$ cat config.mk
export PLATFORM = asap7
export DESIGN_NAME = dcm_100
export DESIGN_NICKNAME = d
export VERILOG_FILES = /design/src/rtl/dcm_100.sv
export SDC_FILE = /design/constraint.sdc
export NUM_CORES = 1
export LEC_CHECK = 0
export BUFFER_PORTS_ARGS = -buffer_cell BUFx2_ASAP7_75t_R
export CAP_MARGIN = 20
export CORE_ASPECT_RATIO = 0.7
export CORE_MARGIN = 1.5
export CORE_UTILIZATION = 45
export CORNER = TC
export DETAILED_ROUTE_END_ITERATION = 8
export GPL_TIMING_DRIVEN = 0
export HOLD_SLACK_MARGIN = 5.0
export PLACE_DENSITY = 0.63
export REMOVE_ABC_BUFFERS = 1
export SLEW_MARGIN = 10
export SYNTH_ARGS = -nofsm -noshare
export SYNTH_HDL_FRONTEND = slang
export SYNTH_SLANG_ARGS = --single-unit
$ cat constraint.sdc
# times in ps, capacitances in fF
create_clock -name CLKIN_IN -period 315 [get_ports CLKIN_IN]
set_input_delay 31.5 -clock CLKIN_IN [delete_from_list [all_inputs] [get_ports CLKIN_IN]]
set_output_delay 31.5 -clock CLKIN_IN [all_outputs]
set_load 5 [all_outputs]
$ cat src/rtl/dcm_100.sv
// dcm_100: behavioural 100 MHz clock block with six phase-aligned divided outputs and a lock flag
module dcm_100 #(
  parameter int DIV0 = 1,
  parameter int DIV1 = 2,
  parameter int DIV2 = 4,
  parameter int DIV3 = 5,
  parameter int DIV4 = 8,
  parameter int DIV5 = 10,
  parameter int LOCK_CYCLES = 16
) (
  input  logic CLKIN_IN,
  input  logic RST_IN,
  output logic CLKIN_IBUFG_OUT,
  output logic CLKOUT0_OUT,
  output logic CLKOUT1_OUT,
  output logic CLKOUT2_OUT,
  output logic CLKOUT3_OUT,
  output logic CLKOUT4_OUT,
  output logic CLKOUT5_OUT,
  output logic LOCKED_OUT
);
  localparam int DIVS [6] = '{DIV0, DIV1, DIV2, DIV3, DIV4, DIV5};
  logic [7:0] cnt;
  logic       locked, run;
  logic [5:0] co;
  assign CLKIN_IBUFG_OUT = CLKIN_IN;
  assign LOCKED_OUT = locked;
  assign {CLKOUT5_OUT, CLKOUT4_OUT, CLKOUT3_OUT, CLKOUT2_OUT, CLKOUT1_OUT, CLKOUT0_OUT} = co;
  if (LOCK_CYCLES < 1 || LOCK_CYCLES > 255) begin : g_bad_lock
    $error("dcm_100: LOCK_CYCLES out of range 1..255");
  end
  // run marks edges after the first locked one, so dividers start at phase 0 together
  always_ff @(posedge CLKIN_IN or negedge RST_IN)
    if (!RST_IN) begin
      cnt    <= '0;
      locked <= 1'b0;
      run    <= 1'b0;
    end else begin
      cnt    <= (cnt == 8'hff) ? cnt : cnt + 8'd1;
      locked <= locked | (cnt == 8'(LOCK_CYCLES - 1));
      run    <= locked;
    end
  for (genvar i = 0; i < 6; i++) begin : g_out
    if (DIVS[i] < 1 || DIVS[i] > 256) begin : g_bad_div
      $error("dcm_100: DIV ratio out of range 1..256");
    end
    if (DIVS[i] == 1) begin : g_pass
      logic en;
      // enable changes only while the clock is low, so the gated output never runts
      always_ff @(negedge CLKIN_IN or negedge RST_IN)
        if (!RST_IN) en <= 1'b0;
        else en <= locked;
      assign co[i] = CLKIN_IN & en;
    end else begin : g_div
      localparam logic [7:0] LAST = 8'(DIVS[i] - 1);
      localparam logic [7:0] HALF = 8'((DIVS[i] + 1) / 2);
      logic [7:0] ph, np;
      logic       q;
      always_comb np = !run ? 8'd0 : (ph == LAST ? 8'd0 : ph + 8'd1);
      always_ff @(posedge CLKIN_IN or negedge RST_IN)
        if (!RST_IN) begin
          ph <= '0;
          q  <= 1'b0;
        end else if (locked) begin
          ph <= np;
          q  <= np < HALF;
        end
      assign co[i] = q;
    end
  end
endmodule

# Word-level counts from Yosys, hierarchy flattened
# Index checks and enable logic that the tools add are counted.
op_classes:
  addsub: 6
  n_lt_le_gt_ge: 5
  eq_ne: 7
  n_mux: 10
  n_bitwise: 2
ops:
  columns: ["operator", "n"]
  rows:
  - ["2-to-1 mux 8 bit", 10]
  - ["adder 8 x 1 -> 8 bit (second input constant)", 6]
  - ["== test 8 x 3 -> 1 bit (second input constant)", 2]
  - ["== test 8 x 4 -> 1 bit (second input constant)", 2]
  - ["< comparator 8 x 2 -> 1 bit (second input constant)", 2]
  - ["< comparator 8 x 3 -> 1 bit (second input constant)", 2]
  - ["== test 8 x 1 -> 1 bit (second input constant)", 1]
  - ["== test 8 x 2 -> 1 bit (second input constant)", 1]
  - ["== test 8 bit (second input constant)", 1]
  - ["< comparator 8 x 1 -> 1 bit (second input constant)", 1]
  - ["AND 1 bit", 1]
  - ["OR 1 bit", 1]
word_totals:
  register_bits: 56
  in_bits: 2

# Logic depth before layout (Yosys ltp)
# Gate-level depths: netlist of run 1.
logic_depth:
  depth_word: 4
  depth_mapped: 6
  mapped_depth_nobuf: 5

==> results.json, run 1 <==
{
  "cp_max_fo": 1,
  "n_antenna_cell": 0,
  "final_cell_mix": "DFFASRHQNx1 (56), TIEHIx1 (56), INVx1 (35)",
  "sw_frac_of_total_pct": 31.2,
  "violations": "negative setup slack",
  "p_int_uw": 237,
  "combPwrFrac_pct": 2.6,
  "drive_gt1_share_pct": 20.8,
  "synthToLayoutAreaGrowth_pct": 13.7,
  "slowest_delay_ps": 57,
  "endpoint_kind": "output port",
  "p_switching_uw": 107,
  "multi_input_area_sq_um": 23.1,
  "clk_latency_ps": 69,
  "leakagePower_nw": 46.3,
  "max_slew.worst_pin.slew_ps": 250,
  "fin_ws_ps": -42.1,
  "first_pass_iters": 2,
  "critPathLaunchType": "register",
  "ys_ff_latch": 56,
  "r2r-start": "LOCKED_OUT$_DFF_PN0_",
  "cts_root_buf": "BUFx4",
  "ys_types": 32,
  "preCtsSetupSlack_ps": -102,
  "max_cap_violations": 0,
  "grt_max_degree": 57,
  "avgViaCountPerCell": 7.02,
  "ys_warn_count": 1,
  "ir_drop_v": 0.00204,
  "crit_chain": "NOR2x1 > BUFx3",
  "post-route-util_pct": 52.9,
  "arrival_ps": 326,
  "final_nets": 401,
  "start_util_pct": 46.5,
  "post-route-drc-count": 0,
  "clock_skew_ps": 10.6,
  "grt_usage_pct": 6.03,
  "port-buffer-count": 9,
  "netlist_area_sq_um": 47.7,
  "wirelength_um": 818,
  "tritoncts": "built",
  "avgRoutedWirePerCell_um": 1.76,
  "synth_seq_area_share_pct": 44.5,
  "cts.path.max_buffers": 2,
  "rows": 31,
  "worst_ep_required_time_ps": 284,
  "gp_congestion": 0.522,
  "grt_pass1_vias": 3016,
  "hold_buffers": 0,
  "numCtsBuffers": 9,
  "die_y_um": 11.6,
  "ant_nets": 0,
  "clkTransAtPathRegs_ps": 20,
  "syn_area_per_cell_sq_um": 0.143,
  "crit_path_start": "g_out[0].g_pass.en$_DFF_NN0_",
  "wl_m2_um": 369,
  "fp.dieArea_sq_um": 178,
  "finalSetupViolCount": 2,
  "dr.max_layer_used": "M5",
  "chipWidth_um": 15.3,
  "dpl.hpwl_um": 501,
  "vias": 3271,
  "routed-wl-m4_um": 63,
  "h-tree-depth": 3,
  "grt_pass1_wl_um": 1410,
  "seqCellArea_sq_um": 21.2,
  "hp-class": "input pin to async pin",
  "power_frac_seq_pct": 38.0,
  "slowest_stage": "DFFASRHQNx1",
  "max_slew_margin_pct": 21.9,
  "status": "complete, but fails checks",
  "wl_m3_um": 374,
  "core_sq_um": 103,
  "slew_violations": 0,
  "critPathKind": "register to output port",
  "clockPowerShare_pct": 59.4,
  "grt.overflow.total": 0,
  "io_pins": 10,
  "fillers": 556,
  "rsz0062_at_grt": "yes",
  "powerDensity_mw_per_mm2": 6340,
  "finalHoldViolCount": 0,
  "netlist_instances": 333,
  "drt_first_iter_violations": 101
}
[routing by layer]
metal / up-vias / track usage, %
M7: - / 0
M6: 0 / 0
M5: 0 / 1.44
M4: 12 / 2.37
M3: 137 / 10.7
M2: 1872 / 15.2
M1: 1250 / -
[power by group through the flow]
stage / Sequential, mW / Combinational, mW / Clock, mW
after floorplan: 0.134 / 0.00473 / 0.0128
after global placement: 0.134 / 0.00902 / 0.0283
after detailed placement: 0.134 / 0.00900 / 0.0283
after CTS: 0.130 / 0.00904 / 0.207
after global routing: 0.130 / 0.0102 / 0.216
final: 0.130 / 0.00904 / 0.204
[kinds of logic after synthesis]
logic type | count (synthesis) | share of synthesized area [%]
AND/OR/NAND/NOR | 114 | 23.2
AO/OA/AOI/OAI | 91 | 21.1
buffers and inverters | 59 | 7.00
flip-flops | 56 | 44.5
XOR/XNOR | 12 | 4.13
other | 1 | 0.0917
[cell usage after synthesis (all sizes together)]
| cell type | instances | area [sq um] |
|---|---|---|
| AND2 | 13 | 1.14 |
| AND3 | 9 | 0.787 |
| AND4 | 5 | 0.510 |
| AND5 | 4 | 0.467 |
| AO21 | 26 | 2.27 |
| AO211 | 1 | 0.233 |
| AO22 | 12 | 1.59 |
| AO32 | 8 | 0.933 |
| AOI21 | 5 | 0.583 |
| BUF | 23 | 1.76 |
| DFFASRHQN | 56 | 21.2 |
| INV | 36 | 1.57 |
| NAND2 | 7 | 0.671 |
| NAND3 | 2 | 0.321 |
| NOR2 | 14 | 1.22 |
| NOR3 | 4 | 0.642 |
| OA21 | 6 | 0.612 |
| OA211 | 5 | 0.583 |
| OAI21 | 28 | 3.27 |
| OR2 | 8 | 0.700 |
| OR3 | 26 | 2.27 |
| OR4 | 17 | 1.74 |
| OR5 | 5 | 0.583 |
| TIEHI | 1 | 0.0437 |
| XNOR2 | 9 | 1.47 |
| XOR2 | 3 | 0.496 |
[worst paths after layout]
kind	end	slack [ps]	cells after the start
max	CLKOUT0_OUT	-42	2
min	g_out[5].g_div.ph[4]$_DFFE_PN0P_	20	1
max reg2reg	g_out[0].g_pass.en$_DFF_NN0_	11	3
min reg2reg	cnt[3]$_DFFE_PN0N_	58	1
max in group asynchronous	g_out[0].g_pass.en$_DFF_NN0_	99	1
min in group CLKIN_IN	cnt[3]$_DFFE_PN0N_	58	1
[worst max-delay path, delay by kind of cell, from the launching register on]
kind                   cells  cell delay, ps
buffers and inverters      1              24
flip-flops                 1              57
AND/OR/NAND/NOR            1              13
[flip-flops by register name (all words and copies together), names as in the netlist]
register         count
CLKOUT4_OUT          1
run                  1
CLKOUT3_OUT          1
cnt                  8
CLKOUT1_OUT          1
CLKOUT5_OUT          1
g_out.g_div.ph      40
CLKOUT2_OUT          1
LOCKED_OUT           1
g_out.g_pass.en      1
[metrics by stage]
step                      power (mW)  hold WS (ps)  cells  setup TNS [ps]  cell area, sq um
after floorplan                0.152          10.3    365           -4931              48.3
after global placement         0.172          54.6    436           -8577              50.8
after detailed placement       0.172          54.6    440           -1415              51.5
after CTS                      0.347          23.9    461           -44.6              53.8
after global routing           0.356          26.5    466           -48.7              54.3
final                          0.344          19.6    466           -42.1              54.3
[final cells by class]
cell class / count / share of cell area [%]
inverter: 35 / 3.12
sequential: 56 / 39.1
timing repair inverter: 1 / 0.161
clock inverter: 3 / 0.296
tap: 62 / 3.33
timing repair buffer: 19 / 3.52
multi-input combinational: 217 / 42.6
clock buffer: 17 / 3.36
tie: 56 / 4.51
[repair_timing]
action | 4_1_cts | 5_1_grt
setup buffers | 3 | 5
endpoints found under the setup margin | 26 | 6
gates resized for setup | 10 | 0
gates cloned | 1 | 0
No activity file was read; power rests on OpenSTA's default activity.
==> inputs of run 2 (changes only) <==
--- a/config.mk
+++ b/config.mk
@@ -16,6 +16,7 @@
 export HOLD_SLACK_MARGIN = 5.0
 export PLACE_DENSITY = 0.63
 export REMOVE_ABC_BUFFERS = 1
+export SETUP_SLACK_MARGIN = 10.0
 export SLEW_MARGIN = 10
 export SYNTH_ARGS = -nofsm -noshare
 export SYNTH_HDL_FRONTEND = slang
==> results.json, run 2 (same netlist as run 1, synthesis figures left out) <==
{
  "final_nets": 398,
  "chipWidth_um": 15.3,
  "clock_skew_ps": 10.7,
  "worstReg2RegEnd": "CLKOUT1_OUT$_DFFE_PN0P_",
  "core_sq_um": 103,
  "grt.overflow.total": 0,
  "dpl.hpwl_um": 501,
  "rows": 31,
  "clk_latency_ps": 69,
  "leakagePower_nw": 45.5,
  "drt_first_iter_violations": 92,
  "max_cap_violations": 0,
  "cp_max_fo": 1,
  "finalHoldViolCount": 0,
  "h-tree-depth": 3,
  "combPwrFrac_pct": 2.6,
  "wirelength_um": 825,
  "ir_drop_v": 0.00203,
  "ff2ff_path_depth": 5,
  "max_slew.worst_pin.slew_ps": 248,
  "r2r_slack_ps": 27,
  "vias": 3241,
  "finalSetupViolCount": 2,
  "powerDensity_mw_per_mm2": 6370,
  "worst_ep_required_time_ps": 284,
  "avgViaCountPerCell": 7.00,
  "hp-class": "input pin to async pin",
  "die_y_um": 11.6,
  "whs_ps": 19.6,
  "grt_usage_pct": 6.13,
  "n_antenna_cell": 0,
  "final_cell_mix": "DFFASRHQNx1 (56), TIEHIx1 (56), INVx1 (35)",
  "gp_congestion": 0.522,
  "max_slew_margin_pct": 22.3,
  "dp.cells": 440,
  "first_pass_iters": 4,
  "post-route-drc-count": 0,
  "p_int_uw": 237,
  "p_switching_uw": 107,
  "synthToLayoutAreaGrowth_pct": 13.0,
  "regMostFlops": "g_out.g_div.ph",
  "status": "complete, but fails checks",
  "port-buffer-count": 9,
  "cts.path.max_buffers": 2,
  "tritoncts": "built",
  "grt_max_degree": 57,
  "critPathKind": "register to output port",
  "sw_frac_of_total_pct": 31.1,
  "io_pins": 10,
  "avgRoutedWirePerCell_um": 1.78,
  "numCtsBuffers": 9,
  "largest_reg_flops": 40,
  "violations": "negative setup slack",
  "rsz0062_at_grt": "yes",
  "top_regs": "g_out.g_div.ph (40), cnt (8)",
  "arrival_ps": 326,
  "fp.dieArea_sq_um": 178,
  "clkTransAtPathRegs_ps": 20,
  "r2r-start": "g_out[1].g_div.ph[2]$_DFFE_PN0P_",
  "start_util_pct": 46.5,
  "clockPowerShare_pct": 59.4,
  "hold_buffers": 0,
  "critPathLaunchType": "register",
  "ant_nets": 0,
  "power_frac_seq_pct": 38.0,
  "grt_pass1_wl_um": 1420,
  "drive_gt1_share_pct": 20.2,
  "instances_no_fill": 463,
  "fin_ws_ps": -42.1,
  "endpoint_kind": "output port",
  "grt_pass1_vias": 3035,
  "cts_root_buf": "BUFx4",
  "slew_violations": 0
}
-- run 2: cell types whose count changed in the layout (fill, tap and decap cells not counted) --
| cell | change |
|---|---|
| BUFx3 | -2 |
| BUFx6f | -1 |
-- run 2: cell type report --
cell class | instances | area [sq um]
fillers | 562 | 48.7
tie cells | 56 | 2.45
inverters | 35 | 1.69
clock inverters | 3 | 0.160
flip-flops and latches | 56 | 21.2
repair buffers | 16 | 1.59
repair inverters | 1 | 0.0875
multi-input cells | 217 | 23.1
clock buffers | 17 | 1.82
well taps | 62 | 1.81
-- run 2: how the worst max path moves through the flow --
stage / start / to / slack [ps] / cells past startpoint
floorplan: LOCKED_OUT$_DFF_PN0_ / g_out[0].g_pass.en$_DFF_NN0_ / -274 / 1
detailed placement: run$_DFF_PN0_ / CLKOUT3_OUT$_DFFE_PN0P_ / -102 / 4
global placement: LOCKED_OUT$_DFF_PN0_ / g_out[0].g_pass.en$_DFF_NN0_ / -358 / 1
finish: g_out[0].g_pass.en$_DFF_NN0_ / CLKOUT0_OUT / -42 / 2
CTS: g_out[0].g_pass.en$_DFF_NN0_ / CLKOUT0_OUT / -45 / 2
global route: g_out[0].g_pass.en$_DFF_NN0_ / CLKOUT0_OUT / -49 / 2
-- run 2: worst max-delay path: stages (launching register included) --
cell	delay (ps)
DFFASRHQNx1	57
NOR2x1	13
BUFx3	24
-- run 2: per-layer routing --
metal,track usage (%),up-vias,wire (um)
M1,-,1244,-
M2,15.3,1850,373
M3,11.0,134,383
M4,2.33,13,55
M5,1.48,0,12
M6,0,0,0
M7,0,-,0
-- run 2: repair_timing --
| action | in CTS | in global routing |
|---|---|---|
| hold endpoints to repair | 0 | 0 |
| endpoints found under the setup margin | 27 | 3 |
| setup buffers | 6 | 0 |
| gates cloned | 1 | 0 |
| resized for setup | 10 | 0 |
-- run 2: power groups by stage --
| stage | logic (mW) | registers, mW | clock network, mW |
|---|---|---|---|
| floorplan | 0.00473 | 0.134 | 0.0128 |
| global placement | 0.00902 | 0.134 | 0.0283 |
| detailed placement | 0.00900 | 0.134 | 0.0283 |
| CTS | 0.00904 | 0.130 | 0.207 |
| global route | 0.0102 | 0.130 | 0.216 |
| finish | 0.00902 | 0.130 | 0.204 |
-- run 2: metrics by stage --
| step | power [mW] | cell area (sq um) | setup WS, ps | utilization, % | setup TNS, ps |
|---|---|---|---|---|---|
| final | 0.343 | 53.9 | -42.1 | 52.6 | -42.1 |
| after global routing | 0.356 | 53.9 | -48.7 | 52.6 | -48.7 |
| after CTS | 0.347 | 54.1 | -44.6 | 52.7 | -44.6 |
| after detailed placement | 0.172 | 51.5 | -102 | 50.2 | -1415 |
| after global placement | 0.172 | 50.8 | -358 | 49.5 | -8577 |
| after floorplan | 0.152 | 48.3 | -274 | - | -4931 |
==> inputs of run 3 (changes only) <==
--- a/config.mk
+++ b/config.mk
@@ -17,6 +17,7 @@
 export PLACE_DENSITY = 0.63
 export REMOVE_ABC_BUFFERS = 1
 export SETUP_SLACK_MARGIN = 10.0
+export SKIP_CTS_REPAIR_TIMING = 1
 export SLEW_MARGIN = 10
 export SYNTH_ARGS = -nofsm -noshare
 export SYNTH_HDL_FRONTEND = slang
==> results.json, run 3 (same netlist as run 1, synthesis figures left out) <==
{
  "power_frac_seq_pct": 38.0,
  "h-tree-depth": 3,
  "top_regs": "g_out.g_div.ph (40), cnt (8)",
  "p_switching_uw": 107,
  "max_slew_margin_pct": 22.3,
  "finalSetupViolCount": 2,
  "clk_latency_ps": 69,
  "preCtsSetupSlack_ps": -102,
  "die_y_um": 11.6,
  "synthToLayoutAreaGrowth_pct": 13.6,
  "regMostFlops": "g_out.g_div.ph",
  "use_m4_pct": 2.37,
  "crit_family": "flip-flops",
  "powerDensity_mw_per_mm2": 6340,
  "wl_m3_um": 370,
  "drt_first_iter_violations": 99,
  "grt.overflow.total": 0,
  "power_uw": 344,
  "final_cell_mix": "DFFASRHQNx1 (56), TIEHIx1 (56), INVx1 (35)",
  "grt_pass1_vias": 2992,
  "clkTransAtPathRegs_ps": 20,
  "critPathKind": "register to output port",
  "start_util_pct": 46.5,
  "rows": 31,
  "max_slew.worst_pin.slew_ps": 249,
  "largest_reg_flops": 40,
  "crit_buf_inv": 1,
  "combPwrFrac_pct": 2.6,
  "tns_ps": -42.1,
  "clock_skew_ps": 10.5,
  "critPathLaunchType": "register",
  "status": "complete, but fails checks",
  "drive_gt1_share_pct": 20.8,
  "wl_m2_um": 368,
  "max_cap_violations": 0,
  "tritoncts": "built",
  "wirelength_um": 809,
  "ant_nets": 0,
  "fillers": 556,
  "arrival_ps": 326,
  "clockPowerShare_pct": 59.4,
  "grt_pass1_wl_um": 1360,
  "numCtsBuffers": 9,
  "chipWidth_um": 15.3,
  "slew_violations": 0,
  "ir_drop_v": 0.00203,
  "top_usage_layer": "M2",
  "first_pass_iters": 2,
  "m3_usage_pct": 10.5,
  "cts_root_buf": "BUFx4",
  "fp.dieArea_sq_um": 178,
  "p_int_uw": 237,
  "cp_max_fo": 1,
  "post-route-util_pct": 52.8,
  "use_m2_pct": 14.2,
  "io_pins": 10,
  "vias": 3250,
  "grt_max_degree": 57,
  "routed-wl-m4_um": 58,
  "core_sq_um": 103,
  "leakagePower_nw": 46.1,
  "gp_congestion": 0.522,
  "port-buffer-count": 9,
  "finalHoldViolCount": 0,
  "dp.cells": 440,
  "endpoint_kind": "output port",
  "fin_ws_ps": -42.1,
  "slowest_stage": "DFFASRHQNx1",
  "crit_chain": "NOR2x1 > BUFx3",
  "worst_ep_required_time_ps": 284,
  "avgRoutedWirePerCell_um": 1.74,
  "slowest_delay_ps": 57,
  "violations": "negative setup slack",
  "n_antenna_cell": 0,
  "sw_frac_of_total_pct": 31.2,
  "instances_no_fill": 466,
  "grt_usage_pct": 5.78,
  "post-route-drc-count": 0,
  "hp-class": "input pin to async pin",
  "avgViaCountPerCell": 6.97,
  "final_nets": 401,
  "dpl.hpwl_um": 501,
  "rsz0062_at_grt": "yes",
  "cts.path.max_buffers": 2
}
## run 3: cell types whose count changed in the layout (fill, tap and decap cells not counted)
cell / delta
BUFx3: +3
## run 3: through the flow
step | hold WS (ps) | cell area, sq um
after detailed placement | 54.6 | 51.5
after CTS | 23.9 | 53.2
after global placement | 54.6 | 50.8
after floorplan | 10.3 | 48.3
final | 19.5 | 54.2
after global routing | 26.5 | 54.2
## run 3: cell type report
| cell class | count | area (sq um) | share of cell area (%) |
|---|---|---|---|
| Tap cell | 62 | 1.81 | 3.34 |
| Tie cell | 56 | 2.45 | 4.52 |
| Clock buffer | 17 | 1.82 | 3.36 |
| Timing Repair inverter | 1 | 0.0875 | 0.161 |
| Timing Repair Buffer | 19 | 1.85 | 3.42 |
| Sequential cell | 56 | 21.2 | 39.2 |
| Clock inverter | 3 | 0.160 | 0.296 |
| Multi-Input combinational cell | 217 | 23.1 | 42.6 |
| Inverter | 35 | 1.69 | 3.12 |
## run 3: power groups by stage
stage                     Clock (mW)  Sequential, mW  Combinational, mW
after floorplan               0.0128           0.134            0.00473
after global placement        0.0283           0.134            0.00902
after detailed placement      0.0283           0.134            0.00900
after CTS                      0.206           0.130            0.00903
after global routing           0.216           0.130             0.0102
final                          0.204           0.130            0.00903
## run 3: per-layer routing
layer	vias to the layer above	part of all wire, %
M1	1250	-
M2	1858	45
M3	130	46
M4	12	7.2
M5	0	1.4
M6	0	0
M7	-	0
## run 3: final timing paths
check                      slack (ps)                          from  cells past startpoint                          endpoint
min in group CLKIN_IN              58            cnt[3]$_DFFE_PN0N_                      1                cnt[3]$_DFFE_PN0N_
min                                20                        RST_IN                      1  g_out[5].g_div.ph[4]$_DFFE_PN0P_
max reg2reg                        27          LOCKED_OUT$_DFF_PN0_                      2      g_out[0].g_pass.en$_DFF_NN0_
max                               -42  g_out[0].g_pass.en$_DFF_NN0_                      2                       CLKOUT0_OUT
min reg2reg                        58            cnt[3]$_DFFE_PN0N_                      1                cnt[3]$_DFFE_PN0N_
max in group asynchronous         100                        RST_IN                      1      g_out[0].g_pass.en$_DFF_NN0_
